The PDK used here is ASAP7 with modified .lib files: the timing, capacitance and power values were changed, while the .lef, .gds and wire RC files are unchanged. All results below are for the modified .lib, and differ from what the original PDK gives.

==> config.mk <==
export PLATFORM = asap7
export DESIGN_NAME = bresenham_scan_sequencer
export DESIGN_NICKNAME = d
export VERILOG_FILES = /design/src/rtl/bresenham_scan_sequencer_pkg.sv /design/src/rtl/bresenham_scan_sequencer_ray_watchdog.sv /design/src/rtl/bresenham_scan_sequencer.sv
export SDC_FILE = /design/constraint.sdc
export NUM_CORES = 1
export LEC_CHECK = 0
export ABC_AREA = 1
export BC_NLDM_LIB_FILES = /design/modified/asap7sc7p5t_AO_RVT_FF_nldm_211120.lib /design/modified/asap7sc7p5t_INVBUF_RVT_FF_nldm_220122.lib /design/modified/asap7sc7p5t_OA_RVT_FF_nldm_211120.lib /design/modified/asap7sc7p5t_SIMPLE_RVT_FF_nldm_211120.lib /design/modified/asap7sc7p5t_SEQ_RVT_FF_nldm_220123.lib
export BUFFER_PORTS_ARGS = -buffer_cell BUFx2_ASAP7_75t_R
export CAP_MARGIN = 30
export CELL_PAD_IN_SITES_DETAIL_PLACEMENT = 0
export CELL_PAD_IN_SITES_GLOBAL_PLACEMENT = 1
export CORE_MARGIN = 0.75
export CORE_UTILIZATION = 46
export CORNER = BC
export CTS_CLUSTER_DIAMETER = 25
export DETAILED_ROUTE_END_ITERATION = 10
export PLACE_DENSITY = 0.9
export SLEW_MARGIN = 20
export SYNTH_ARGS = -nofsm -noshare
export SYNTH_HDL_FRONTEND = slang
export SYNTH_SLANG_ARGS = --single-unit
==> constraint.sdc <==
# times in ps, capacitances in fF
create_clock -name i_clock -period 307 [get_ports i_clock]
set_input_delay 30.7 -clock i_clock [delete_from_list [all_inputs] [get_ports i_clock]]
set_output_delay 30.7 -clock i_clock [all_outputs]
set_load 2 [all_outputs]
==> src/rtl/bresenham_scan_sequencer_pkg.sv <==
// Shared types and constants for the scan sequencer.
//   COORD_W      grid coordinate width, matches the ray unit x/y ports
//   seq_state_t  sequencer FSM state encoding
package bresenham_scan_sequencer_pkg;

  localparam int COORD_W = 5;

  typedef enum logic [2:0] {
    IDLE,
    FETCH,
    LOAD,
    ISSUE,
    WAIT_RAY,
    NEXT,
    DONE
  } seq_state_t;

endpackage

==> src/rtl/bresenham_scan_sequencer_ray_watchdog.sv <==
// Per-ray watchdog: counts cycles spent on one ray and flags expiry once
// TIMEOUT_CYCLES enabled cycles have elapsed since the last clear.
// Ports:
//   i_clock, i_reset  clock, synchronous active-high reset
//   i_clear           restart the count
//   i_enable          count this cycle
//   o_expired         high on the TIMEOUT_CYCLES-th enabled cycle
module ray_watchdog #(
  parameter int TIMEOUT_CYCLES = 255
) (
  input  logic i_clock,
  input  logic i_reset,
  input  logic i_clear,
  input  logic i_enable,
  output logic o_expired
);

  localparam int CNT_W = (TIMEOUT_CYCLES > 1) ? $clog2(TIMEOUT_CYCLES) : 1;
  localparam logic [CNT_W-1:0] LAST = CNT_W'(TIMEOUT_CYCLES - 1);

  logic [CNT_W-1:0] r_cnt;

  always_ff @(posedge i_clock) begin
    if (i_reset || i_clear) begin
      r_cnt <= '0;
    end else if (i_enable && (r_cnt != LAST)) begin
      r_cnt <= r_cnt + 1'b1;
    end
  end

  // The count holds at LAST, so expiry stays asserted until the FSM leaves.
  assign o_expired = i_enable && (r_cnt == LAST);

endmodule

==> src/rtl/bresenham_scan_sequencer.sv <==
// Walks one laser scan out of beam RAM and hands each valid endpoint to the
// Bresenham ray unit, one ray at a time, with abort and per-ray watchdog.
// Ports:
//   i_clock, i_reset                 clock, synchronous active-high reset
//   i_scan_start, i_scan_abort       scan control pulses
//   o_beam_rd_en, o_beam_addr        beam RAM read port
//   i_beam_x, i_beam_y, i_beam_valid beam RAM data, one cycle after read
//   o_ray_start, o_ray_x/y_end       ray unit request and endpoint
//   i_ray_busy, i_occupancy_busy     downstream busy flags
//   o_scan_busy, o_scan_done, o_scan_aborted, o_timeout_error  status
//   o_beams_done, o_beams_skipped    per-scan counters
//
// state    | meaning
// IDLE     | waiting for scan_start
// FETCH    | read strobe for beam at idx
// LOAD     | capture endpoint, skip if invalid
// ISSUE    | request ray once ray unit and occupancy map are idle
// WAIT_RAY | ray in flight, wait for ray unit to go idle
// NEXT     | advance idx or finish
// DONE     | one-cycle completion pulse
module bresenham_scan_sequencer #(
  parameter int N_BEAMS        = 64,
  parameter int IDX_W          = $clog2(N_BEAMS),
  parameter int COORD_W        = bresenham_scan_sequencer_pkg::COORD_W,
  parameter int TIMEOUT_CYCLES = 255
) (
  input  logic               i_clock,
  input  logic               i_reset,
  input  logic               i_scan_start,
  input  logic               i_scan_abort,
  output logic               o_beam_rd_en,
  output logic [IDX_W-1:0]   o_beam_addr,
  input  logic [COORD_W-1:0] i_beam_x,
  input  logic [COORD_W-1:0] i_beam_y,
  input  logic               i_beam_valid,
  output logic               o_ray_start,
  output logic [COORD_W-1:0] o_ray_x_end,
  output logic [COORD_W-1:0] o_ray_y_end,
  input  logic               i_ray_busy,
  input  logic               i_occupancy_busy,
  output logic               o_scan_busy,
  output logic               o_scan_done,
  output logic               o_scan_aborted,
  output logic               o_timeout_error,
  output logic [IDX_W:0]     o_beams_done,
  output logic [IDX_W:0]     o_beams_skipped
);

  import bresenham_scan_sequencer_pkg::*;

  localparam logic [IDX_W-1:0] LAST_IDX = IDX_W'(N_BEAMS - 1);

  seq_state_t         r_state;
  seq_state_t         w_next_state;
  logic [IDX_W-1:0]   r_idx;
  logic               r_abort_pending;
  logic               r_ray_start;
  logic               r_timeout_error;
  logic [COORD_W-1:0] r_ray_x_end;
  logic [COORD_W-1:0] r_ray_y_end;
  logic [IDX_W:0]     r_beams_done;
  logic [IDX_W:0]     r_beams_skipped;
  logic               w_wd_enable;
  logic               w_wd_clear;
  logic               w_wd_expired;
  logic               w_accept;

  assign w_wd_enable = (r_state == ISSUE) || (r_state == WAIT_RAY);
  assign w_wd_clear  = !w_wd_enable;
  assign w_accept    = (r_state == IDLE) && i_scan_start && !i_scan_abort;

  ray_watchdog #(
    .TIMEOUT_CYCLES(TIMEOUT_CYCLES)
  ) u_ray_watchdog (
    .i_clock  (i_clock),
    .i_reset  (i_reset),
    .i_clear  (w_wd_clear),
    .i_enable (w_wd_enable),
    .o_expired(w_wd_expired)
  );

  always_ff @(posedge i_clock) begin
    if (i_reset) r_state <= IDLE;
    else         r_state <= w_next_state;
  end

  always_comb begin
    w_next_state    = r_state;
    o_beam_rd_en    = 1'b0;
    o_scan_busy     = (r_state != IDLE);
    o_scan_done     = 1'b0;
    o_scan_aborted  = 1'b0;
    case (r_state)
      IDLE:     if (w_accept) w_next_state = FETCH;
      FETCH: begin
        o_beam_rd_en = 1'b1;
        w_next_state = LOAD;
      end
      LOAD: begin
        if (!i_beam_valid)        w_next_state = NEXT;
        else if (r_abort_pending) w_next_state = DONE;
        else                      w_next_state = ISSUE;
      end
      // Once ray_busy is seen the ray is committed and must be waited out.
      ISSUE: begin
        if (w_wd_expired)         w_next_state = DONE;
        else if (i_ray_busy)      w_next_state = WAIT_RAY;
        else if (r_abort_pending) w_next_state = DONE;
      end
      WAIT_RAY: begin
        if (w_wd_expired)         w_next_state = DONE;
        else if (!i_ray_busy)     w_next_state = NEXT;
      end
      NEXT: begin
        if ((r_idx == LAST_IDX) || r_abort_pending) w_next_state = DONE;
        else                                        w_next_state = FETCH;
      end
      DONE: begin
        o_scan_done    = 1'b1;
        o_scan_aborted = r_abort_pending;
        w_next_state   = IDLE;
      end
      default: w_next_state = IDLE;
    endcase
  end

  always_ff @(posedge i_clock) begin
    if (i_reset) begin
      r_idx           <= '0;
      r_abort_pending <= 1'b0;
      r_ray_start     <= 1'b0;
      r_timeout_error <= 1'b0;
      r_ray_x_end     <= '0;
      r_ray_y_end     <= '0;
      r_beams_done    <= '0;
      r_beams_skipped <= '0;
    end else begin
      // Registered request: a change in the busy inputs shows on ray_start
      // one cycle later, and a pending abort stops any new request.
      r_ray_start <= (w_next_state == ISSUE) && !i_ray_busy && !i_occupancy_busy
                     && !r_abort_pending && !i_scan_abort;

      if (w_accept) begin
        r_idx           <= '0;
        r_timeout_error <= 1'b0;
        r_beams_done    <= '0;
        r_beams_skipped <= '0;
      end

      if (r_state == DONE) begin
        r_abort_pending <= 1'b0;
        r_idx           <= '0;
      end else if (r_state != IDLE) begin
        if (i_scan_abort) r_abort_pending <= 1'b1;
        // A watchdog expiry ends the scan as an abort.
        if (w_wd_expired) begin
          r_abort_pending <= 1'b1;
          r_timeout_error <= 1'b1;
        end
      end

      if (r_state == LOAD) begin
        r_ray_x_end <= i_beam_x;
        r_ray_y_end <= i_beam_y;
        if (!i_beam_valid) r_beams_skipped <= r_beams_skipped + 1'b1;
      end

      if ((r_state == WAIT_RAY) && !w_wd_expired && !i_ray_busy)
        r_beams_done <= r_beams_done + 1'b1;

      if ((r_state == NEXT) && (w_next_state == FETCH))
        r_idx <= r_idx + 1'b1;
    end
  end

  assign o_beam_addr     = r_idx;
  assign o_ray_start     = r_ray_start;
  assign o_ray_x_end     = r_ray_x_end;
  assign o_ray_y_end     = r_ray_y_end;
  assign o_timeout_error = r_timeout_error;
  assign o_beams_done    = r_beams_done;
  assign o_beams_skipped = r_beams_skipped;

endmodule

==> asap7_excerpts/config.mk <==
# Some lines of asap7/config.mk
# A value set with ?= is a default, which the design's own settings replace.
export DONT_USE_CELLS          = *x1p*_ASAP7* *xp*_ASAP7*
export DONT_USE_CELLS          += SDF* ICG*
export IO_PLACER_H             ?= M4
export IO_PLACER_V             ?= M5
export MIN_ROUTING_LAYER       ?= M2
export MIN_CLK_ROUTING_LAYER   ?= M4
export MAX_ROUTING_LAYER       ?= M7
==> asap7_excerpts/tech.lef <==
# Some lines of asap7/lef/asap7_tech_1x_201209.lef
LAYER M1
  TYPE ROUTING ;
  DIRECTION VERTICAL ;
  PITCH 0.036 ;
  WIDTH 0.018 ;
END M1
LAYER M2
  TYPE ROUTING ;
  DIRECTION HORIZONTAL ;
  WIDTH 0.018 ;
  PITCH 0.045 0.036 ;
END M2
LAYER M3
  TYPE ROUTING ;
  DIRECTION VERTICAL ;
  PITCH 0.036 ;
  WIDTH 0.018 ;
END M3
LAYER M4
  TYPE ROUTING ;
  DIRECTION HORIZONTAL ;
  PITCH 0.048 ;
  WIDTH 0.024 ;
END M4
LAYER M5
  TYPE ROUTING ;
  DIRECTION VERTICAL ;
  PITCH 0.048 ;
  WIDTH 0.024 ;
END M5
LAYER M6
  TYPE ROUTING ;
  DIRECTION HORIZONTAL ;
  PITCH 0.064 ;
  WIDTH 0.032 ;
END M6
LAYER M7
  TYPE ROUTING ;
  DIRECTION VERTICAL ;
  PITCH 0.064 ;
  WIDTH 0.032 ;
  TYPE ROUTING ;
  DIRECTION VERTICAL ;
END M7
# Some lines of asap7/lef/asap7sc7p5t_28_R_1x_220121a.lef
SITE asap7sc7p5t
  CLASS CORE ;
  SIZE 0.054 BY 0.270 ;
END asap7sc7p5t
==> asap7_excerpts/setRC.tcl <==
# Some lines of asap7/setRC.tcl
# kohm/um and fF/um, for estimates until the routed wires are extracted.
set_layer_rc -layer M2 -resistance 4.62311E-02 -capacitance 1.84542E-01
set_layer_rc -layer M3 -resistance 3.63251E-02 -capacitance 1.53955E-01
set_layer_rc -layer M4 -resistance 2.03083E-02 -capacitance 1.89434E-01
set_layer_rc -layer M5 -resistance 1.93005E-02 -capacitance 1.71593E-01
set_layer_rc -layer M6 -resistance 1.18619E-02 -capacitance 1.76146E-01
set_layer_rc -layer M7 -resistance 1.25311E-02 -capacitance 1.47030E-01
set_wire_rc -signal -resistance 3.23151E-02 -capacitance 1.73323E-01
set_wire_rc -clock -resistance 5.13971E-02 -capacitance 1.44549E-01
==> asap7_excerpts/modified/cells.lib <==
/* Modified .lib (not the original ASAP7 values) */
/* Excerpt of the modified library that the flow read. Cells: for some kinds of gate, the type with
   the most instances after synthesis (run 1). Some cells of the worst setup path after synthesis
   (run 1) are included. Some of that path's arcs have their delay table, with only the index points
   near the path's slews and loads. Further tables are examples, with their first few index points
   only. All files have the units and conditions of the first. Everything else is left out. */
/* /design/modified/asap7sc7p5t_AO_RVT_FF_nldm_211120.lib (modified) */
library (asap7sc7p5t_AO_RVT_FF_nldm_211120) {
  delay_model : table_lookup;
  capacitive_load_unit (1,ff);
  leakage_power_unit : "1pW";
  time_unit : "1ps";
  voltage_unit : "1V";
  nom_voltage : 0.77;
  lu_table_template (delay_template_7x7_x1) {
    variable_1 : input_net_transition;
    variable_2 : total_output_net_capacitance;
  }
  cell (AOI21x1_ASAP7_75t_R) {
    area : 0.11664;
    leakage_power () {
      value : 139.771;
    }
    pin (Y) {
      direction : output;
      function : "(!A1 * !B) + (!A2 * !B)";
      timing () {
        related_pin : "A1";
        timing_sense : negative_unate;
        timing_type : combinational;
        cell_rise (delay_template_7x7_x1) {
          index_1 ("5, 10");
          index_2 ("0.36, 0.72");
          values ( \
            "4.89387, 5.74358", \
            "5.66485, 6.60946" \
          );
        }
      }
    }
    pin (A1) {
      direction : input;
      capacitance : 1.47535;
    }
    pin (A2) {
      direction : input;
      capacitance : 1.29683;
    }
    pin (B) {
      direction : input;
      capacitance : 1.47753;
    }
  }
}
/* /design/modified/asap7sc7p5t_INVBUF_RVT_FF_nldm_220122.lib (modified) */
library (asap7sc7p5t_INVBUF_RVT_FF_nldm_211120) {
  lu_table_template (delay_template_7x7_x1) {
    variable_1 : input_net_transition;
    variable_2 : total_output_net_capacitance;
  }
  power_lut_template (power_template_7x7_x1) {
    variable_1 : input_transition_time;
    variable_2 : total_output_net_capacitance;
  }
  cell (BUFx2_ASAP7_75t_R) {
    area : 0.0729;
    leakage_power () {
      value : 193.962;
    }
    pin (Y) {
      direction : output;
      function : "A";
      timing () {
        related_pin : "A";
        timing_sense : positive_unate;
        timing_type : combinational;
        cell_rise (delay_template_7x7_x1) {
          index_1 ("5, 10, 20");
          index_2 ("1.44, 2.88");
          values ( \
            "8.46978, 9.99623", \
            "9.4875, 11.0101", \
            "11.2911, 12.8041" \
          );
        }
      }
    }
    pin (A) {
      direction : input;
      capacitance : 0.646287;
    }
  }
  cell (INVx1_ASAP7_75t_R) {
    area : 0.04374;
    leakage_power () {
      value : 66.2109;
    }
    pin (Y) {
      direction : output;
      function : "!A";
      internal_power () {
        related_pin : "A";
        rise_power (power_template_7x7_x1) {
          index_1 ("5, 10");
          index_2 ("0.72, 1.44, 2.88");
          values ( \
            "0.128013, 0.131842, 0.134983", \
            "0.123255, 0.125559, 0.127891" \
          );
        }
      }
    }
    pin (A) {
      direction : input;
      capacitance : 0.847808;
    }
  }
  cell (INVx2_ASAP7_75t_R) {
    area : 0.05832;
    pin (Y) {
      direction : output;
      function : "!A";
      timing () {
        related_pin : "A";
        timing_sense : negative_unate;
        timing_type : combinational;
        cell_rise (delay_template_7x7_x1) {
          index_1 ("10, 20, 40");
          index_2 ("2.88, 5.76");
          values ( \
            "5.97049, 8.63128", \
            "7.88403, 11.0872", \
            "10.4658, 14.8121" \
          );
        }
      }
    }
    pin (A) {
      direction : input;
      capacitance : 1.63736;
    }
  }
}
/* /design/modified/asap7sc7p5t_OA_RVT_FF_nldm_211120.lib (modified) */
library (asap7sc7p5t_OA_RVT_FF_nldm_211120) {
  lu_table_template (delay_template_7x7_x1) {
    variable_1 : input_net_transition;
    variable_2 : total_output_net_capacitance;
  }
  cell (OA21x2_ASAP7_75t_R) {
    area : 0.10206;
    leakage_power () {
      value : 156.279;
    }
    pin (Y) {
      direction : output;
      function : "(A1 * B) + (A2 * B)";
      timing () {
        related_pin : "A1";
        timing_sense : positive_unate;
        timing_type : combinational;
        cell_rise (delay_template_7x7_x1) {
          index_1 ("5, 10");
          index_2 ("1.44, 2.88, 5.76");
          values ( \
            "18.4627, 21.45, 26.5668", \
            "20.1879, 23.1758, 28.2887" \
          );
        }
      }
    }
    pin (A1) {
      direction : input;
      capacitance : 0.531787;
    }
    pin (A2) {
      direction : input;
      capacitance : 0.557701;
    }
    pin (B) {
      direction : input;
      capacitance : 0.547236;
    }
  }
}
/* /design/modified/asap7sc7p5t_SIMPLE_RVT_FF_nldm_211120.lib (modified) */
library (asap7sc7p5t_SIMPLE_RVT_FF_nldm_250407) {
  lu_table_template (delay_template_7x7) {
    variable_1 : input_net_transition;
    variable_2 : total_output_net_capacitance;
  }
  power_lut_template (power_template_7x7) {
    variable_1 : input_transition_time;
    variable_2 : total_output_net_capacitance;
  }
  cell (AND2x4_ASAP7_75t_R) {
    area : 0.1458;
    pin (Y) {
      direction : output;
      function : "(A * B)";
      timing () {
        related_pin : "A";
        timing_sense : positive_unate;
        timing_type : combinational;
        cell_rise (delay_template_7x7) {
          index_1 ("5, 10, 20");
          index_2 ("2.88, 5.76");
          values ( \
            "8.77864, 10.3277", \
            "9.38296, 10.9323", \
            "10.4379, 11.9964" \
          );
        }
      }
    }
    pin (A) {
      direction : input;
      capacitance : 1.07188;
    }
    pin (B) {
      direction : input;
      capacitance : 1.03293;
    }
  }
  cell (AND3x1_ASAP7_75t_R) {
    area : 0.08748;
    cell_leakage_power : 89.6304;
    leakage_power () {
      value : 89.6304;
    }
    pin (Y) {
      direction : output;
      function : "(A * B * C)";
    }
    pin (A) {
      direction : input;
      capacitance : 0.620656;
    }
    pin (B) {
      direction : input;
      capacitance : 0.581825;
    }
    pin (C) {
      direction : input;
      capacitance : 0.613146;
    }
  }
  cell (AND3x4_ASAP7_75t_R) {
    area : 0.20412;
    pin (Y) {
      direction : output;
      function : "(A * B * C)";
      timing () {
        related_pin : "A";
        timing_sense : positive_unate;
        timing_type : combinational;
        cell_fall (delay_template_7x7) {
          index_1 ("10, 20, 40");
          index_2 ("2.88, 5.76");
          values ( \
            "11.5753, 13.0961", \
            "13.6379, 15.1561", \
            "17.0758, 18.6608" \
          );
        }
      }
    }
    pin (A) {
      direction : input;
      capacitance : 1.031;
    }
    pin (B) {
      direction : input;
      capacitance : 0.988675;
    }
    pin (C) {
      direction : input;
      capacitance : 1.02238;
    }
  }
  cell (NAND2x1_ASAP7_75t_R) {
    area : 0.08748;
    cell_leakage_power : 148.967;
    leakage_power () {
      value : 148.967;
    }
    pin (Y) {
      direction : output;
      function : "(!A) + (!B)";
    }
    pin (A) {
      direction : input;
      capacitance : 0.938713;
    }
    pin (B) {
      direction : input;
      capacitance : 0.940078;
    }
  }
  cell (NAND2x2_ASAP7_75t_R) {
    area : 0.1458;
    pin (Y) {
      direction : output;
      function : "(!A) + (!B)";
      timing () {
        related_pin : "B";
        timing_sense : negative_unate;
        timing_type : combinational;
        cell_rise (delay_template_7x7) {
          index_1 ("5, 10, 20");
          index_2 ("1.44, 2.88");
          values ( \
            "6.27912, 8.35807", \
            "7.84374, 9.94148", \
            "10.0686, 12.8352" \
          );
        }
      }
    }
    pin (A) {
      direction : input;
      capacitance : 1.82621;
    }
    pin (B) {
      direction : input;
      capacitance : 1.93293;
    }
  }
  cell (NOR2x1_ASAP7_75t_R) {
    area : 0.08748;
    cell_leakage_power : 99.0855;
    leakage_power () {
      value : 99.0855;
    }
    pin (Y) {
      direction : output;
      function : "(!A * !B)";
      internal_power () {
        related_pin : "B";
        rise_power (power_template_7x7) {
          index_1 ("5, 10, 20");
          index_2 ("0.72, 1.44");
          values ( \
            "0.49536, 0.506808", \
            "0.482633, 0.492126", \
            "0.480383, 0.4852" \
          );
        }
      }
    }
    pin (A) {
      direction : input;
      capacitance : 1.31822;
    }
    pin (B) {
      direction : input;
      capacitance : 1.33607;
    }
  }
  cell (NOR2x2_ASAP7_75t_R) {
    area : 0.1458;
    pin (Y) {
      direction : output;
      function : "(!A * !B)";
      timing () {
        related_pin : "B";
        timing_sense : negative_unate;
        timing_type : combinational;
        cell_rise (delay_template_7x7) {
          index_1 ("5, 10, 20, 40");
          index_2 ("1.44, 2.88, 5.76, 11.52");
          values ( \
            "3.8368, 5.08379, 7.48283, 12.1931", \
            "4.71262, 6.03509, 8.44458, 13.1706", \
            "5.83224, 7.584, 10.4202, 15.1704", \
            "7.33465, 9.60548, 13.3182, 19.0969" \
          );
        }
        cell_fall (delay_template_7x7) {
          index_1 ("10, 20, 40, 80");
          index_2 ("1.44, 2.88, 5.76, 11.52");
          values ( \
            "4.54045, 5.78764, 8.00843, 12.3134", \
            "5.62904, 7.27839, 9.92048, 14.2878", \
            "7.08555, 9.22956, 12.6837, 18.0959", \
            "9.02311, 11.8396, 16.3945, 23.5355" \
          );
        }
      }
    }
    pin (A) {
      direction : input;
      capacitance : 2.55106;
    }
    pin (B) {
      direction : input;
      capacitance : 2.69416;
    }
  }
  cell (OR4x1_ASAP7_75t_R) {
    area : 0.10206;
    cell_leakage_power : 79.8994;
    leakage_power () {
      value : 79.8994;
    }
    pin (Y) {
      direction : output;
      function : "(A) + (B) + (C) + (D)";
      timing () {
        related_pin : "A";
        timing_sense : positive_unate;
        timing_type : combinational;
        cell_rise (delay_template_7x7) {
          index_1 ("5, 10");
          index_2 ("0.72, 1.44, 2.88");
          values ( \
            "7.65252, 9.23256, 12.1958", \
            "8.74593, 10.3279, 13.2998" \
          );
        }
      }
    }
    pin (A) {
      direction : input;
      capacitance : 0.637222;
    }
    pin (B) {
      direction : input;
      capacitance : 0.595236;
    }
    pin (C) {
      direction : input;
      capacitance : 0.593964;
    }
    pin (D) {
      direction : input;
      capacitance : 0.61153;
    }
  }
  cell (XNOR2x2_ASAP7_75t_R) {
    area : 0.16038;
    cell_leakage_power : 185.238;
    leakage_power () {
      value : 185.238;
    }
    pin (Y) {
      direction : output;
      function : "(A * B) + (!A * !B)";
      timing () {
        related_pin : "A";
        timing_sense : non_unate;
        timing_type : combinational;
        cell_rise (delay_template_7x7) {
          index_1 ("5, 10, 20");
          index_2 ("1.44, 2.88");
          values ( \
            "14.9294, 16.5619", \
            "15.7613, 17.3977", \
            "17.2173, 18.8516" \
          );
        }
      }
    }
    pin (A) {
      direction : input;
      capacitance : 1.02813;
    }
    pin (B) {
      direction : input;
      capacitance : 0.963623;
    }
  }
}
/* /design/modified/asap7sc7p5t_SEQ_RVT_FF_nldm_220123.lib (modified) */
library (asap7sc7p5t_SEQ_RVT_FF_nldm_220123) {
  lu_table_template (delay_template_7x7) {
    variable_1 : input_net_transition;
    variable_2 : total_output_net_capacitance;
  }
  power_lut_template (passive_power_template_7x1) {
    variable_1 : input_transition_time;
  }
  cell (DFFHQNx1_ASAP7_75t_R) {
    area : 0.2916;
    leakage_power () {
      value : 269.749;
    }
    pin (QN) {
      direction : output;
      function : "IQN";
      timing () {
        related_pin : "CLK";
        timing_sense : non_unate;
        timing_type : rising_edge;
        cell_fall (delay_template_7x7) {
          index_1 ("5, 10, 20");
          index_2 ("2.88, 5.76");
          values ( \
            "29.9272, 36.3064", \
            "31.0284, 37.4069", \
            "32.9795, 39.3601" \
          );
        }
      }
    }
    pin (CLK) {
      direction : input;
      capacitance : 0.605532;
      internal_power () {
        when : "(!D * !QN)";
        fall_power (passive_power_template_7x1) {
          index_1 ("5, 10");
          values ( \
            "0.635046, 0.62992" \
          );
        }
      }
    }
    pin (D) {
      direction : input;
      capacitance : 0.720766;
    }
    ff (IQN,IQNN) {
      clocked_on : "CLK";
      next_state : "!D";
    }
  }
}
The following results are with the modified .lib, not the original.
# Yosys cells after proc, flatten, opt, wreduce, memory -nomap -nowiden
# Index checks and enable logic that the tools add are counted.
dict set report totals {
  reg_bits 44
  inputBits 17
  elab_cells 79
}
dict set report classes {
  addsub 4
  n_eq_ne 11
  n_mux 27
  reduce_logical 27
}
# cell n
set ops {}
lappend ops {{7-bit two-way mux} 5}
lappend ops {{3-bit two-way mux} 9}
lappend ops {{6-bit two-way mux} 3}
lappend ops {{3-bit case mux with 6 select lines} 1}
lappend ops {{7-bit by 1-bit adder with 7-bit output, second input constant} 2}
lappend ops {{1-bit logical AND} 11}
lappend ops {{3-bit by 2-bit == test with 1-bit output, second input constant} 3}
lappend ops {{3-bit == test, second input constant} 3}
lappend ops {{1-bit two-way mux} 9}
lappend ops {{8-bit by 1-bit adder with 8-bit output, second input constant} 1}
lappend ops {{8-bit == test, second input constant} 1}
lappend ops {{8-bit != test, second input constant} 1}
lappend ops {{6-bit by 1-bit adder with 6-bit output, second input constant} 1}
lappend ops {{3-bit by 1-bit == test with 1-bit output, second input constant} 2}
lappend ops {{6-bit == test, second input constant} 1}
lappend ops {{1-bit logical NOT} 6}
lappend ops {{3-bit nonzero test} 2}
lappend ops {{2-bit nonzero test} 2}
lappend ops {{3-bit logical NOT} 1}
lappend ops {{1-bit logical OR} 3}
lappend ops {{2-bit AND reduction} 1}
lappend ops {{2-bit OR reduction} 1}

# Logic depth before layout (Yosys ltp)
# Gate-level depths: netlist (run 1).
dict set report depth {
  word_depth 10
  ltp_mapped 9
  ltp_nobuf 9
}

# Modules after synthesis
# Synthesis (run 1) repeated with hierarchy kept, for this count alone.
dict set report hier_totals {
  hier_cells 344
  hier_area_um2 39.206
}
# module instances cells_per_inst area_per_inst_um2 seq_area_each_um2
set modules_own_cells {}
lappend modules_own_cells {bresenham_scan_sequencer 1 281 31.959 10.498}
lappend modules_own_cells {ray_watchdog 1 63 7.246 2.333}

# Worst setup path before layout (run 1)
# No wires, ideal clock.
dict set report synth_timing {
  path_type {register to register}
  start {register u_ray_watchdog.r_cnt[0]}
  end {register r_ray_start, in the netlist o_ray_start}
  setup_ps 10.6
  t_arrival_ps 116.5
  path_slack_ps 179.9
  stages_incl_launch_ff 10
  n_path_buf 0
  synth_period_minus_slack_ps 127.1
  path_cell_list {DFFHQNx1 INVx2 NOR2x2 NAND2x2 NOR2x2 NOR2x2 NOR2x2 AND3x4 NOR2x2 AND2x4}
}
dict set report synth_via {
  elab_chain_len 9
  word_cells_on_any_way 10
}
# item line
set synth_rtl {}
lappend synth_rtl {{from (decl)} bresenham_scan_sequencer_ray_watchdog.sv:21} ;# logic [CNT_W-1:0] r_cnt;
lappend synth_rtl {{from (signal assigned)} bresenham_scan_sequencer_ray_watchdog.sv:27} ;# r_cnt <= r_cnt + 1'b1;
lappend synth_rtl {{8-bit == test (*)} bresenham_scan_sequencer_ray_watchdog.sv:32} ;# assign o_expired = i_enable && (r_cnt == LAST);
lappend synth_rtl {{1-bit logical AND (*)} bresenham_scan_sequencer_ray_watchdog.sv:32}
lappend synth_rtl {{3-bit two-way mux, on equally long branches} {bresenham_scan_sequencer.sv:111, bresenham_scan_sequencer.sv:106}}
lappend synth_rtl {{3-bit case mux with 6 select lines (*)} bresenham_scan_sequencer.sv:93} ;# case (r_state)
lappend synth_rtl {{3-bit by 2-bit == test with 1-bit output (*)} bresenham_scan_sequencer.sv:140} ;# r_ray_start <= (w_next_state == ISSUE) && !i_ray_busy && !i_occupancy_busy
lappend synth_rtl {{1-bit logical AND (*) (2 in series)} bresenham_scan_sequencer.sv:140}
lappend synth_rtl {{1-bit logical AND (*) (2 in series)} bresenham_scan_sequencer.sv:141} ;# && !r_abort_pending && !i_scan_abort;
lappend synth_rtl {{to (signal assigned)} bresenham_scan_sequencer.sv:140}
lappend synth_rtl {{to (decl)} bresenham_scan_sequencer.sv:57} ;# logic r_ray_start;
# Mark *: on every way between the ends. The rest lies on a longest branch, timed or not.
# A chain may end at the register's enable or synchronous reset.

# Worst setup path after layout (run 1)
dict set report layout_timing {
  start {register r_state[1]}
  end {register r_beams_skipped[4], in the netlist o_beams_skipped[4]}
}
dict set report layout_via {
  elab_chain_len 6
  word_cells_on_any_way 7
}
# item line
set layout_rtl {}
lappend layout_rtl {{from (decl)} bresenham_scan_sequencer.sv:53} ;# seq_state_t r_state;
lappend layout_rtl {{from (signal assigned)} bresenham_scan_sequencer.sv:84} ;# else r_state <= w_next_state;
lappend layout_rtl {{3-bit logical NOT} bresenham_scan_sequencer.sv:70} ;# assign w_accept = (r_state == IDLE) && i_scan_start && !i_scan_abort;
lappend layout_rtl {{1-bit logical AND (2 in series)} bresenham_scan_sequencer.sv:70}
lappend layout_rtl {{7-bit two-way mux} bresenham_scan_sequencer.sv:143} ;# if (w_accept) begin
lappend layout_rtl {{7-bit two-way mux} bresenham_scan_sequencer.sv:165} ;# if (!i_beam_valid) r_beams_skipped <= r_beams_skipped + 1'b1;
lappend layout_rtl {{7-bit two-way mux (*)} bresenham_scan_sequencer.sv:162} ;# if (r_state == LOAD) begin
lappend layout_rtl {{to (signal assigned)} bresenham_scan_sequencer.sv:165}
lappend layout_rtl {{to (decl)} bresenham_scan_sequencer.sv:62} ;# logic [IDX_W:0] r_beams_skipped;
# Marked as above.

# Cells and area after synthesis (run 1), for the excerpt's cell types
# cell n total_area_um2
set synth_cells_by_type {}
lappend synth_cells_by_type {INVx1 76 3.324}
lappend synth_cells_by_type {NOR2x1 48 4.199}
lappend synth_cells_by_type {DFFHQNx1 44 12.830}
lappend synth_cells_by_type {OA21x2 28 2.858}
lappend synth_cells_by_type {AND3x1 23 2.012}
lappend synth_cells_by_type {AOI21x1 17 1.983}
lappend synth_cells_by_type {NAND2x1 11 0.962}
lappend synth_cells_by_type {NOR2x2 8 1.166}
lappend synth_cells_by_type {BUFx2 3 0.219}
lappend synth_cells_by_type {INVx2 3 0.175}
lappend synth_cells_by_type {AND2x4 2 0.292}
lappend synth_cells_by_type {NAND2x2 2 0.292}
lappend synth_cells_by_type {AND3x4 1 0.204}
lappend synth_cells_by_type {XNOR2x2 1 0.160}
lappend synth_cells_by_type {OR4x1 1 0.102}
lappend synth_cells_by_type {{other types (14)} 53 6.094}
lappend synth_cells_by_type {total 321 36.873}

# Cell delays on the worst setup path before layout (run 1)
# No wires, ideal clock.
dict set report synth_launch {
  path_type {register to register}
  launch_clock_arrival_ps 0.0
}
# cell pins edge_in_out in_slew_ps output_load_fF cell_delay_ps
set synth_arcs {}
lappend synth_arcs {DFFHQNx1 {CLK -> QN} {rise -> fall} 0.0 3.86 31.0}
lappend synth_arcs {INVx2 {A -> Y} {fall -> rise} 21.1 3.24 8.4}
lappend synth_arcs {NOR2x2 {B -> Y} {rise -> fall} 10.3 2.46 5.5}
lappend synth_arcs {NAND2x2 {B -> Y} {fall -> rise} 9.4 2.69 9.5}
lappend synth_arcs {NOR2x2 {B -> Y} {rise -> fall} 14.1 10.90 12.7}
lappend synth_arcs {NOR2x2 {B -> Y} {fall -> rise} 20.2 9.73 13.7}
lappend synth_arcs {NOR2x2 {B -> Y} {rise -> fall} 21.0 7.50 11.4}
lappend synth_arcs {AND3x4 {A -> Y} {fall -> fall} 14.6 2.69 12.4}
lappend synth_arcs {NOR2x2 {B -> Y} {fall -> rise} 5.3 1.79 4.2}
lappend synth_arcs {AND2x4 {A -> Y} {rise -> rise} 6.0 0.72 7.7}
dict set report synth_path_end {
  t_arrival_ps 116.5
  required_time_ps 296.4
  path_slack_ps 179.9
}

The following results are with the modified .lib, not the original.
==> out/qor.yml, run 1 <==
status: "finished clean"
place_ws_ps: 155
tightest_slew_ps: 59.3
worstPathCellList: "INVx1, AND3x1, AND3x1, AND3x1, NOR2x1, INVx1, AND3x1"
timing.setup.critical_path_class: "flip-flop to flip-flop"
cts_buffers: 5
netlist_instances: 321
crit_path_start: "r_state[1]$_SDFF_PP0_"
root_buffer: "BUFx2"
start_util_pct: 47.9
final_common_cell: "INVx1"
p_total_mw: 0.417
synth_area_leaders: "DFFHQNx1 35%, NOR2x1 11%, INVx1 9.0%"
grt_usage_pct: 7.16
htree_levels: 2
num_rows: 32
min_period_over_period_pct: 48.3
reg2reg_slack_ps: 159
layout_common_cells: "76 x INVx1, 57 x BUFx2, 48 x NOR2x1, 44 x DFFHQNx1, 28 x OA21x2"
routed-via-count: 2543
syn-cell-area_um2: 36.9
wl_um: 611
max_stage_delay_ps: 47
r2r_start: "r_state[1]$_SDFF_PP0_"
diodes: 0
setup_tns_ps: 0
rr_endpoint: "o_beams_skipped[4]$_SDFF_PP0_"
synth_seq_cells: 44
start_kind: "flip-flop"
hp-class: "input port to flip-flop"
die_x_um: 10.5
nNetsFinal: 391
io_pins: 53
placed_cell_area_um2: 42.0
rsz0062_at_grt: "false"
overflow: 0
ant_nets: 0
synth_area_leader_cell: "DFFHQNx1"
cts_setup_buffers: 0
syn_nets: 338
max-vdd-ir-drop_v: 0.00248
seq_area_frac_synth_pct: 34.8
cts_buffer_depth: 2
grt_pass1_vias: 2513
maxSlewViolCount: 0
dr.pass1.iters: 2
path_common_cell: "AND3x1"
max-cap-violations: 0
crit_fanout: 15
cts_tree: "built"
io_buffers: 52
ys_async_sr_fraction_pct: 0
cts.clk_slew.worst_paths_ps: 25
skew_ps: 2.95
grt_pass1_wl_mm: 1.04
avgSynthCellArea_um2: 0.115
die-area_um2: 109
dp_hpwl_um: 483
cts_hold_buf: 0
drive_gt1_share_pct: 32.5
crit_end: "o_beams_skipped[4]$_SDFF_PP0_"
drcViolationCount: 0
design_area_um2: 42.9
slew_headroom_pct: 81.5
routedWlPerCell_um: 1.39
fin_cells: 439
hold_viol_final: 0
critPathSlowestCell: "DFFHQNx1"
finalSetupViolations: 0
end_kind: "flip-flop"
power_density_mw_per_mm2: 9710
core_area_um2: 77.0
syn_to_final_growth_pct: 16.4
drt_iter0_markers: 32
cts_num_sinks: 44
dp_cells: 431
clock_latency_ps: 29
ys_warn_count: 1
grt_max_degree: 20
synth.top_cell.area_share_pct: 34.8
die_h_um: 10.5
synthDistinctLibCells: 29
fmax_mhz: 6740
p_leak_nw: 49.4
synthFlopType: "DFFHQNx1"
post_cts_resized: 0
layout_min_cycle_time_ps: 148
worstPathRequired_ps: 330
worstPathArrival_ps: 171
vias_per_cell: 5.79
rr_worst_depth: 7
worst_slack_ps: 159
gp_congestion: 0.526
-- logic make-up (layout without fill, tap and decap cells) --
logic type | count (synthesis) | in the layout | share of synthesized area (%)
AO/OA/AOI/OAI | 70 | 70 | 20.7
XOR/XNOR | 2 | 2 | 0.870
buffers and inverters | 85 | 139 | 11.0
flip-flops | 44 | 44 | 34.8
AND/OR/NAND/NOR | 120 | 120 | 32.6
-- critical path, delay by kind of cell, from the launching register on --
kind	cells	cell delay (ps)
buf+inv	2	14
simple gates	5	80
flops	1	47
-- cell usage after synthesis (2+ instances only) --
master	count
OA21x2	28
BUFx2	3
INVx2	3
NOR2x1	48
AOI22x1	8
AND2x4	2
AO21x1	14
NAND2x2	2
NOR2x2	8
AND4x1	2
DFFHQNx1	44
INVx1	76
AND3x1	23
AOI21x1	17
AND2x2	14
NAND2x1	11
NOR3x1	6
-- through the flow --
step	utilization [%]	hold slack (ps)
finish	55.8	16.6
global route	55.8	14.6
CTS	55.8	16.2
detailed placement	54.5	31.6
global placement	54.5	31.3
floorplan	-	30.8
-- layout make-up --
class	instances	area (µm²)
multi-input cells	192	20.0
fillers	466	34.0
flip-flops and latches	44	12.8
repair buffers	52	3.79
well taps	64	1.87
inverters	79	3.50
clock buffers	6	0.802
clock inverters	2	0.175
-- worst min-delay path by stage --
| stage | start | end | slack (ps) | cells after the start |
|---|---|---|---|---|
| after floorplan | o_beams_skipped[5]$_SDFF_PP0_ | o_beams_skipped[5]$_SDFF_PP0_ | 31 | 2 |
| after global placement | o_beams_skipped[5]$_SDFF_PP0_ | o_beams_skipped[5]$_SDFF_PP0_ | 31 | 2 |
| after detailed placement | o_beams_skipped[5]$_SDFF_PP0_ | o_beams_skipped[5]$_SDFF_PP0_ | 32 | 2 |
| after CTS | i_beam_x[1] | o_ray_x_end[1]$_SDFFE_PP0P_ | 16 | 2 |
| after global routing | i_beam_x[0] | o_ray_x_end[0]$_SDFFE_PP0P_ | 15 | 2 |
| final | i_beam_x[2] | o_ray_x_end[2]$_SDFFE_PP0P_ | 17 | 2 |
-- flip-flops by register name, summed over array words and instances (netlist names) --
register and cells:
o_beam_addr 6, o_beams_done 7, o_beams_skipped 7, o_ray_start 1, o_ray_x_end 5, o_ray_y_end 5
o_timeout_error 1, r_abort_pending 1, r_state 3, u_ray_watchdog.r_cnt 8
-- routing by layer --
layer  vias up  GRT usage (%)  wire [µm]
M7           -              0          0
M6           0              0          0
M5           0           2.57         27
M4          39           2.35         46
M3         104           13.6        284
M2        1299           16.4        252
M1        1101              -          -
-- report_power, final --
part,internal [mW],total [mW],switching [mW],leakage [nW]
Combinational,0.0281,0.0712,0.0431,34.7
Sequential,0.196,0.201,0.00535,13.0
Clock,0.0543,0.145,0.0905,1.77
Power figures use the tool's default switching activity.
==> run 2: changes to the inputs <==
--- a/config.mk
+++ b/config.mk
@@ -12,11 +12,11 @@
 export CELL_PAD_IN_SITES_DETAIL_PLACEMENT = 0
 export CELL_PAD_IN_SITES_GLOBAL_PLACEMENT = 1
 export CORE_MARGIN = 0.75
-export CORE_UTILIZATION = 46
+export CORE_UTILIZATION = 39
 export CORNER = BC
 export CTS_CLUSTER_DIAMETER = 25
 export DETAILED_ROUTE_END_ITERATION = 10
-export PLACE_DENSITY = 0.9
+export PLACE_DENSITY = 0.82
 export SLEW_MARGIN = 20
 export SYNTH_ARGS = -nofsm -noshare
 export SYNTH_HDL_FRONTEND = slang
==> constraint.sdc (replaced) <==
# times in ps, capacitances in fF
create_clock -name i_clock -period 136 [get_ports i_clock]
set_input_delay 13.6 -clock i_clock [delete_from_list [all_inputs] [get_ports i_clock]]
set_output_delay 13.6 -clock i_clock [all_outputs]
set_load 2 [all_outputs]
The following results are with the modified .lib, not the original.
==> out/qor.yml, run 2 (synthesis results as in run 1) <==
drt_iter0_markers: 24  # -25%
diodes: 0  # unchanged
setup_tns_ps: 0  # unchanged
max-vdd-ir-drop_v: 0.00431  # +74%
min_period_over_period_pct: 92.7  # +44 points
core_area_um2: 91.3  # +19%
start_util_pct: 40.4  # -7.5 points
critPathSlowestCell: "DFFHQNx1"
num-fill-cells: 525  # +13%
design_area_um2: 44.2  # +2.9%
finalSetupViolations: 0  # unchanged
status: "finished clean"
wl_um: 637  # +4.3%
ant_nets: 0  # unchanged
routedWlPerCell_um: 1.38  # -1.1%
r2r_start: "r_state[2]$_SDFF_PP0_"
drcViolationCount: 0  # unchanged
seqCellArea_um2: 12.8  # unchanged
dp_hpwl_um: 512  # +6.2%
clock_latency_ps: 28  # about the same
layout_common_cells: "76 x INVx1, 65 x BUFx2, 48 x NOR2x1, 44 x DFFHQNx1, 28 x OA21x2"
multiInputGateArea_um2: 20.0  # unchanged
worstPathCellList: "INVx2, AND3x2, NOR2x1, NOR2x1, INVx2, AOI21x1, INVx1, NOR2x1"
grt_pass1_vias: 2609  # +3.8%
rr_endpoint: "u_ray_watchdog.r_cnt[3]$_SDFFE_PP0P_"
die_h_um: 11.2  # +7.4%
holdPathEnd: "o_ray_x_end[1]$_SDFFE_PP0P_"
routed-via-count: 2661  # +4.6%
timing.setup.critical_path_class: "flip-flop to flip-flop"
worst-path-buf-inv: 3  # +1
largest_reg_flops: 8  # unchanged
end_kind: "flip-flop"
reg2reg_slack_ps: 10  # -149 ps
cts_buffers: 5  # unchanged
cts.clk_slew.worst_paths_ps: 23  # -2 ps
syn_to_final_growth_pct: 19.8
p_leak_nw: 51.7  # +4.7%
hp-start: "i_beam_x[1]"
layout_min_cycle_time_ps: 126  # -22.2 ps
hold_viol_final: 0  # unchanged
post_cts_resized: 0  # unchanged
worstPathArrival_ps: 148  # -23 ps
maxSlewViolCount: 0  # unchanged
die_x_um: 11.2  # +7.4%
holdPathStages: 2  # unchanged
gp_congestion: 0.546  # +3.8%
max_stage_delay_ps: 36  # -10 ps
fmax_mhz: 7930  # +18%
vias_per_cell: 5.75  # -0.78%
placed_cell_area_um2: 43.1  # +2.7%
path_common_cell: "NOR2x1"
io_buffers: 52  # unchanged
cts_setup_buffers: 0  # unchanged
final_common_cell: "INVx1"
overflow: 0  # unchanged
nNetsFinal: 410  # +4.9%
hp-class: "input port to flip-flop"
rr_worst_depth: 8  # +1
max_flop_register: "u_ray_watchdog.r_cnt"
power_density_mw_per_mm2: 19400  # +100%
crit_fanout: 5  # -10
grt_pass1_wl_mm: 1.08  # +3.3%
skew_ps: 3.11  # +0.158 ps
rsz0062_at_grt: "false"
tightest_slew_ps: 55.8  # -3.47 ps
grt_usage_pct: 6.50  # -0.66 points
grt_max_degree: 17  # -15%
start_kind: "flip-flop"
htree_levels: 2  # unchanged
drive_gt1_share_pct: 35.6  # +3.1 points
num_rows: 35  # +9.4%
cp_top_family: "simple AND/OR/NAND/NOR gates"
die-area_um2: 126  # +15%
dr.pass1.iters: 2  # unchanged
max-cap-violations: 0  # unchanged
cts_hold_buf: 3  # +3
worstPathRequired_ps: 158  # -172 ps
p_total_mw: 0.859  # +110%
io_pins: 53  # unchanged
fin_util_pct: 48.4  # -7.4 points
slew_headroom_pct: 82.6  # +1.1 points
cts_num_sinks: 44  # unchanged
cts_buffer_depth: 2  # unchanged
root_buffer: "BUFx2"
cts_tree: "built"
## run 2: final cells by class
| class | instances | share of cell area, % |
|---|---|---|
| inverters | 79 | 7.92 |
| clock inverters | 2 | 0.330 |
| repair buffers | 71 | 12.1 |
| multi-input cells | 192 | 45.2 |
| flip-flops and latches | 44 | 29.0 |
| well taps | 70 | 4.62 |
| clock buffers | 5 | 0.825 |
## run 2: worst max-delay path by stage
stage / cells after the start / slack [ps] / to / startpoint
floorplan: 9 / 9 / o_ray_start$_SDFF_PP0_ / u_ray_watchdog.r_cnt[0]$_SDFFE_PP0P_
global placement: 8 / 11 / u_ray_watchdog.r_cnt[3]$_SDFFE_PP0P_ / r_state[2]$_SDFF_PP0_
detailed placement: 8 / 9 / u_ray_watchdog.r_cnt[3]$_SDFFE_PP0P_ / r_state[2]$_SDFF_PP0_
CTS: 8 / 10 / u_ray_watchdog.r_cnt[3]$_SDFFE_PP0P_ / r_state[2]$_SDFF_PP0_
global route: 8 / 4 / u_ray_watchdog.r_cnt[3]$_SDFFE_PP0P_ / r_state[2]$_SDFF_PP0_
finish: 8 / 10 / u_ray_watchdog.r_cnt[3]$_SDFFE_PP0P_ / r_state[2]$_SDFF_PP0_
## run 2: per-layer routing
| layer | global-route usage, % | vias up | wire length [µm] |
|---|---|---|---|
| M7 | 0 | - | 0 |
| M6 | 0 | 0 | 0 |
| M5 | 2.35 | 0 | 26 |
| M4 | 2.10 | 39 | 43 |
| M3 | 12.4 | 104 | 292 |
| M2 | 14.9 | 1379 | 274 |
| M1 | - | 1139 | - |
## run 2: metrics by stage
stage / worst slack (ps) / hold WS [ps] / cells
detailed placement: 9.07 / 24.7 / 448
global route: 4.27 / 0.136 / 463
global placement: 11.0 / 24.9 / 448
CTS: 10.4 / 0.0484 / 458
finish: 9.97 / 1.06 / 463
floorplan: 8.88 / 22.4 / 321
## run 2: where the power goes
group / leakage [nW] / total [mW] / internal [mW] / switching [mW]
sequential: 13.0 / 0.449 / 0.441 / 0.00798
combinational: 38.1 / 0.178 / 0.0729 / 0.105
clock: 0.684 / 0.232 / 0.0455 / 0.186
total: 51.7 / 0.859 / 0.560 / 0.300
==> run 3: changes to the inputs <==
--- a/config.mk
+++ b/config.mk
@@ -16,8 +16,9 @@
 export CORNER = BC
 export CTS_CLUSTER_DIAMETER = 25
 export DETAILED_ROUTE_END_ITERATION = 10
-export PLACE_DENSITY = 0.82
+export PLACE_DENSITY = 0.81
 export SLEW_MARGIN = 20
 export SYNTH_ARGS = -nofsm -noshare
 export SYNTH_HDL_FRONTEND = slang
 export SYNTH_SLANG_ARGS = --single-unit
+export TNS_END_PERCENT = 30
The following results are with the modified .lib, not the original.
==> out/qor.yml, run 3 (synthesis results as in run 1) <==
status: "finished clean"
skew_ps: 2.92  # -0.184 ps
cts_buffer_depth: 2  # unchanged
routed-via-count: 2619  # -1.6%
tightest_slew_ps: 59.1  # +3.29 ps
cp_top_family: "simple AND/OR/NAND/NOR gates"
die_h_um: 11.2  # unchanged
dr.pass1.iters: 2  # unchanged
max-vdd-ir-drop_v: 0.00491  # +14%
layout_min_cycle_time_ps: 126  # -0.360 ps
io_buffers: 52  # unchanged
htree_levels: 2  # unchanged
sw_frac_of_total_pct: 33.9  # -0.97 points
die-area_um2: 126  # unchanged
slew_headroom_pct: 81.5  # -1.0 points
io_pins: 53  # unchanged
pwr-share-clk_pct: 29.0  # +2.0 points
path_common_cell: "NOR2x1"
hp-class: "input port to flip-flop"
cts_hold_buf: 0  # -3
nNetsFinal: 406  # -0.98%
grt_usage_pct: 6.55  # +0.053 points
critPathSlowestCell: "DFFHQNx1"
drt_iter0_markers: 26  # +8.3%
worstPathArrival_ps: 150  # about the same
cts_buffers: 5  # unchanged
largest_reg_flops: 8  # unchanged
maxSlewViolCount: 0  # unchanged
setup_tns_ps: 0  # unchanged
die_x_um: 11.2  # unchanged
grt_pass1_vias: 2625  # +0.61%
wl_um: 636  # -0.16%
drive_gt1_share_pct: 35.1  # -0.50 points
post_cts_resized: 0  # unchanged
max-cap-violations: 0  # unchanged
routedWlPerCell_um: 1.38  # +0.49%
seq_power_share_pct: 51.0  # -1.3 points
rsz0062_at_grt: "false"
worstPathCellList: "INVx2, AND3x2, NOR2x1, NOR2x1, INVx2, AOI21x1, INVx1, NOR2x1"
end_kind: "flip-flop"
dp_hpwl_um: 507  # -1.0%
worstPathRequired_ps: 160  # +2 ps
root_buffer: "BUFx2"
cts_num_sinks: 44  # unchanged
diodes: 0  # unchanged
cts.clk_slew.worst_paths_ps: 22  # about the same
min_period_over_period_pct: 92.4  # -0.27 points
combPwrFrac_pct: 20.0  # -0.7 points
grt_max_degree: 19  # +2
cts_tree: "built"
start_kind: "flip-flop"
syn_to_final_growth_pct: 19.8  # about the same
vias_per_cell: 5.69  # -0.94%
num_rows: 35  # unchanged
overflow: 0  # unchanged
max_flop_register: "u_ray_watchdog.r_cnt"
layout_common_cells: "76 x INVx1, 62 x BUFx2, 48 x NOR2x1, 44 x DFFHQNx1, 28 x OA21x2"
p_total_mw: 0.882  # +2.6%
core_area_um2: 91.3  # unchanged
power_density_mw_per_mm2: 20000  # +2.6%
finalSetupViolations: 0  # unchanged
drcViolationCount: 0  # unchanged
timing.setup.critical_path_class: "flip-flop to flip-flop"
grt_pass1_wl_mm: 1.09  # +0.84%
p_leak_nw: 52.0  # +0.61%
final_common_cell: "INVx1"
cts_setup_buffers: 0  # unchanged
intPower_mw: 0.583  # +4.1%
gp_congestion: 0.528  # -3.2%
hold_viol_final: 0  # unchanged
crit_fanout: 5  # unchanged
max_stage_delay_ps: 36  # about the same
clock_latency_ps: 28  # about the same
reg2reg_slack_ps: 10  # about the same
ant_nets: 0  # unchanged
switchingPower_mw: 0.299  # -0.27%
start_util_pct: 40.4  # unchanged
worst-path-buf-inv: 3  # unchanged
fmax_mhz: 7960  # +0.29%
==> run 3: area by class of cell <==
type | count | area, µm²
fill | 507 | 47.2
multi-input combinational | 192 | 20.0
sequential | 44 | 12.8
timing repair buffer | 67 | 5.15
inverter | 79 | 3.50
tap | 70 | 2.04
clock buffer | 7 | 0.598
clock inverter | 1 | 0.0729
==> run 3: final timing paths <==
path / endpoint / depth (start not counted) / start
worst max register to register: u_ray_watchdog.r_cnt[3]$_SDFFE_PP0P_ / 8 / r_state[2]$_SDFF_PP0_
worst min-delay path: o_ray_x_end[1]$_SDFFE_PP0P_ / 2 / i_beam_x[1]
worst max-delay path: u_ray_watchdog.r_cnt[3]$_SDFFE_PP0P_ / 8 / r_state[2]$_SDFF_PP0_
worst min register to register: o_beams_skipped[5]$_SDFF_PP0_ / 2 / o_beams_skipped[5]$_SDFF_PP0_
==> run 3: power groups by stage <==
stage / clock network [mW] / logic, mW / registers [mW]
after detailed placement: 0 / 0.174 / 0.467
final: 0.256 / 0.176 / 0.450
after floorplan: 0 / 0.136 / 0.467
after CTS: 0.262 / 0.175 / 0.450
after global routing: 0.273 / 0.185 / 0.450
after global placement: 0 / 0.174 / 0.467
==> run 3: per-layer routing <==
metal	global-route usage (%)	wire, µm	vias up
M7	0	0	-
M6	0	0	0
M5	2.42	29	0
M4	1.94	31	45
M3	12.6	296	84
M2	15.1	279	1359
M1	-	-	1131
==> run 3: stage by stage <==
step | worst slack, ps | cells | util (%) | hold WS (ps) | area, µm²
final | 10.3 | 460 | 48.3 | 1.60 | 44.2
after global routing | 4.28 | 460 | 48.3 | 0.226 | 44.2
after CTS | 11.2 | 455 | 47.9 | 0.177 | 43.8
after detailed placement | 8.47 | 447 | 47.2 | 31.3 | 43.1
after global placement | 10.6 | 447 | 47.2 | 31.4 | 43.1
after floorplan | 8.88 | 321 | - | 22.4 | 36.9
==> run 3: worst reg2reg max path: stages, from the launching register on <==
cell,delay [ps]
DFFHQNx1,36
INVx2,11
AND3x2,16
NOR2x1,12
NOR2x1,14
INVx2,12
AOI21x1,11
INVx1,6
NOR2x1,4
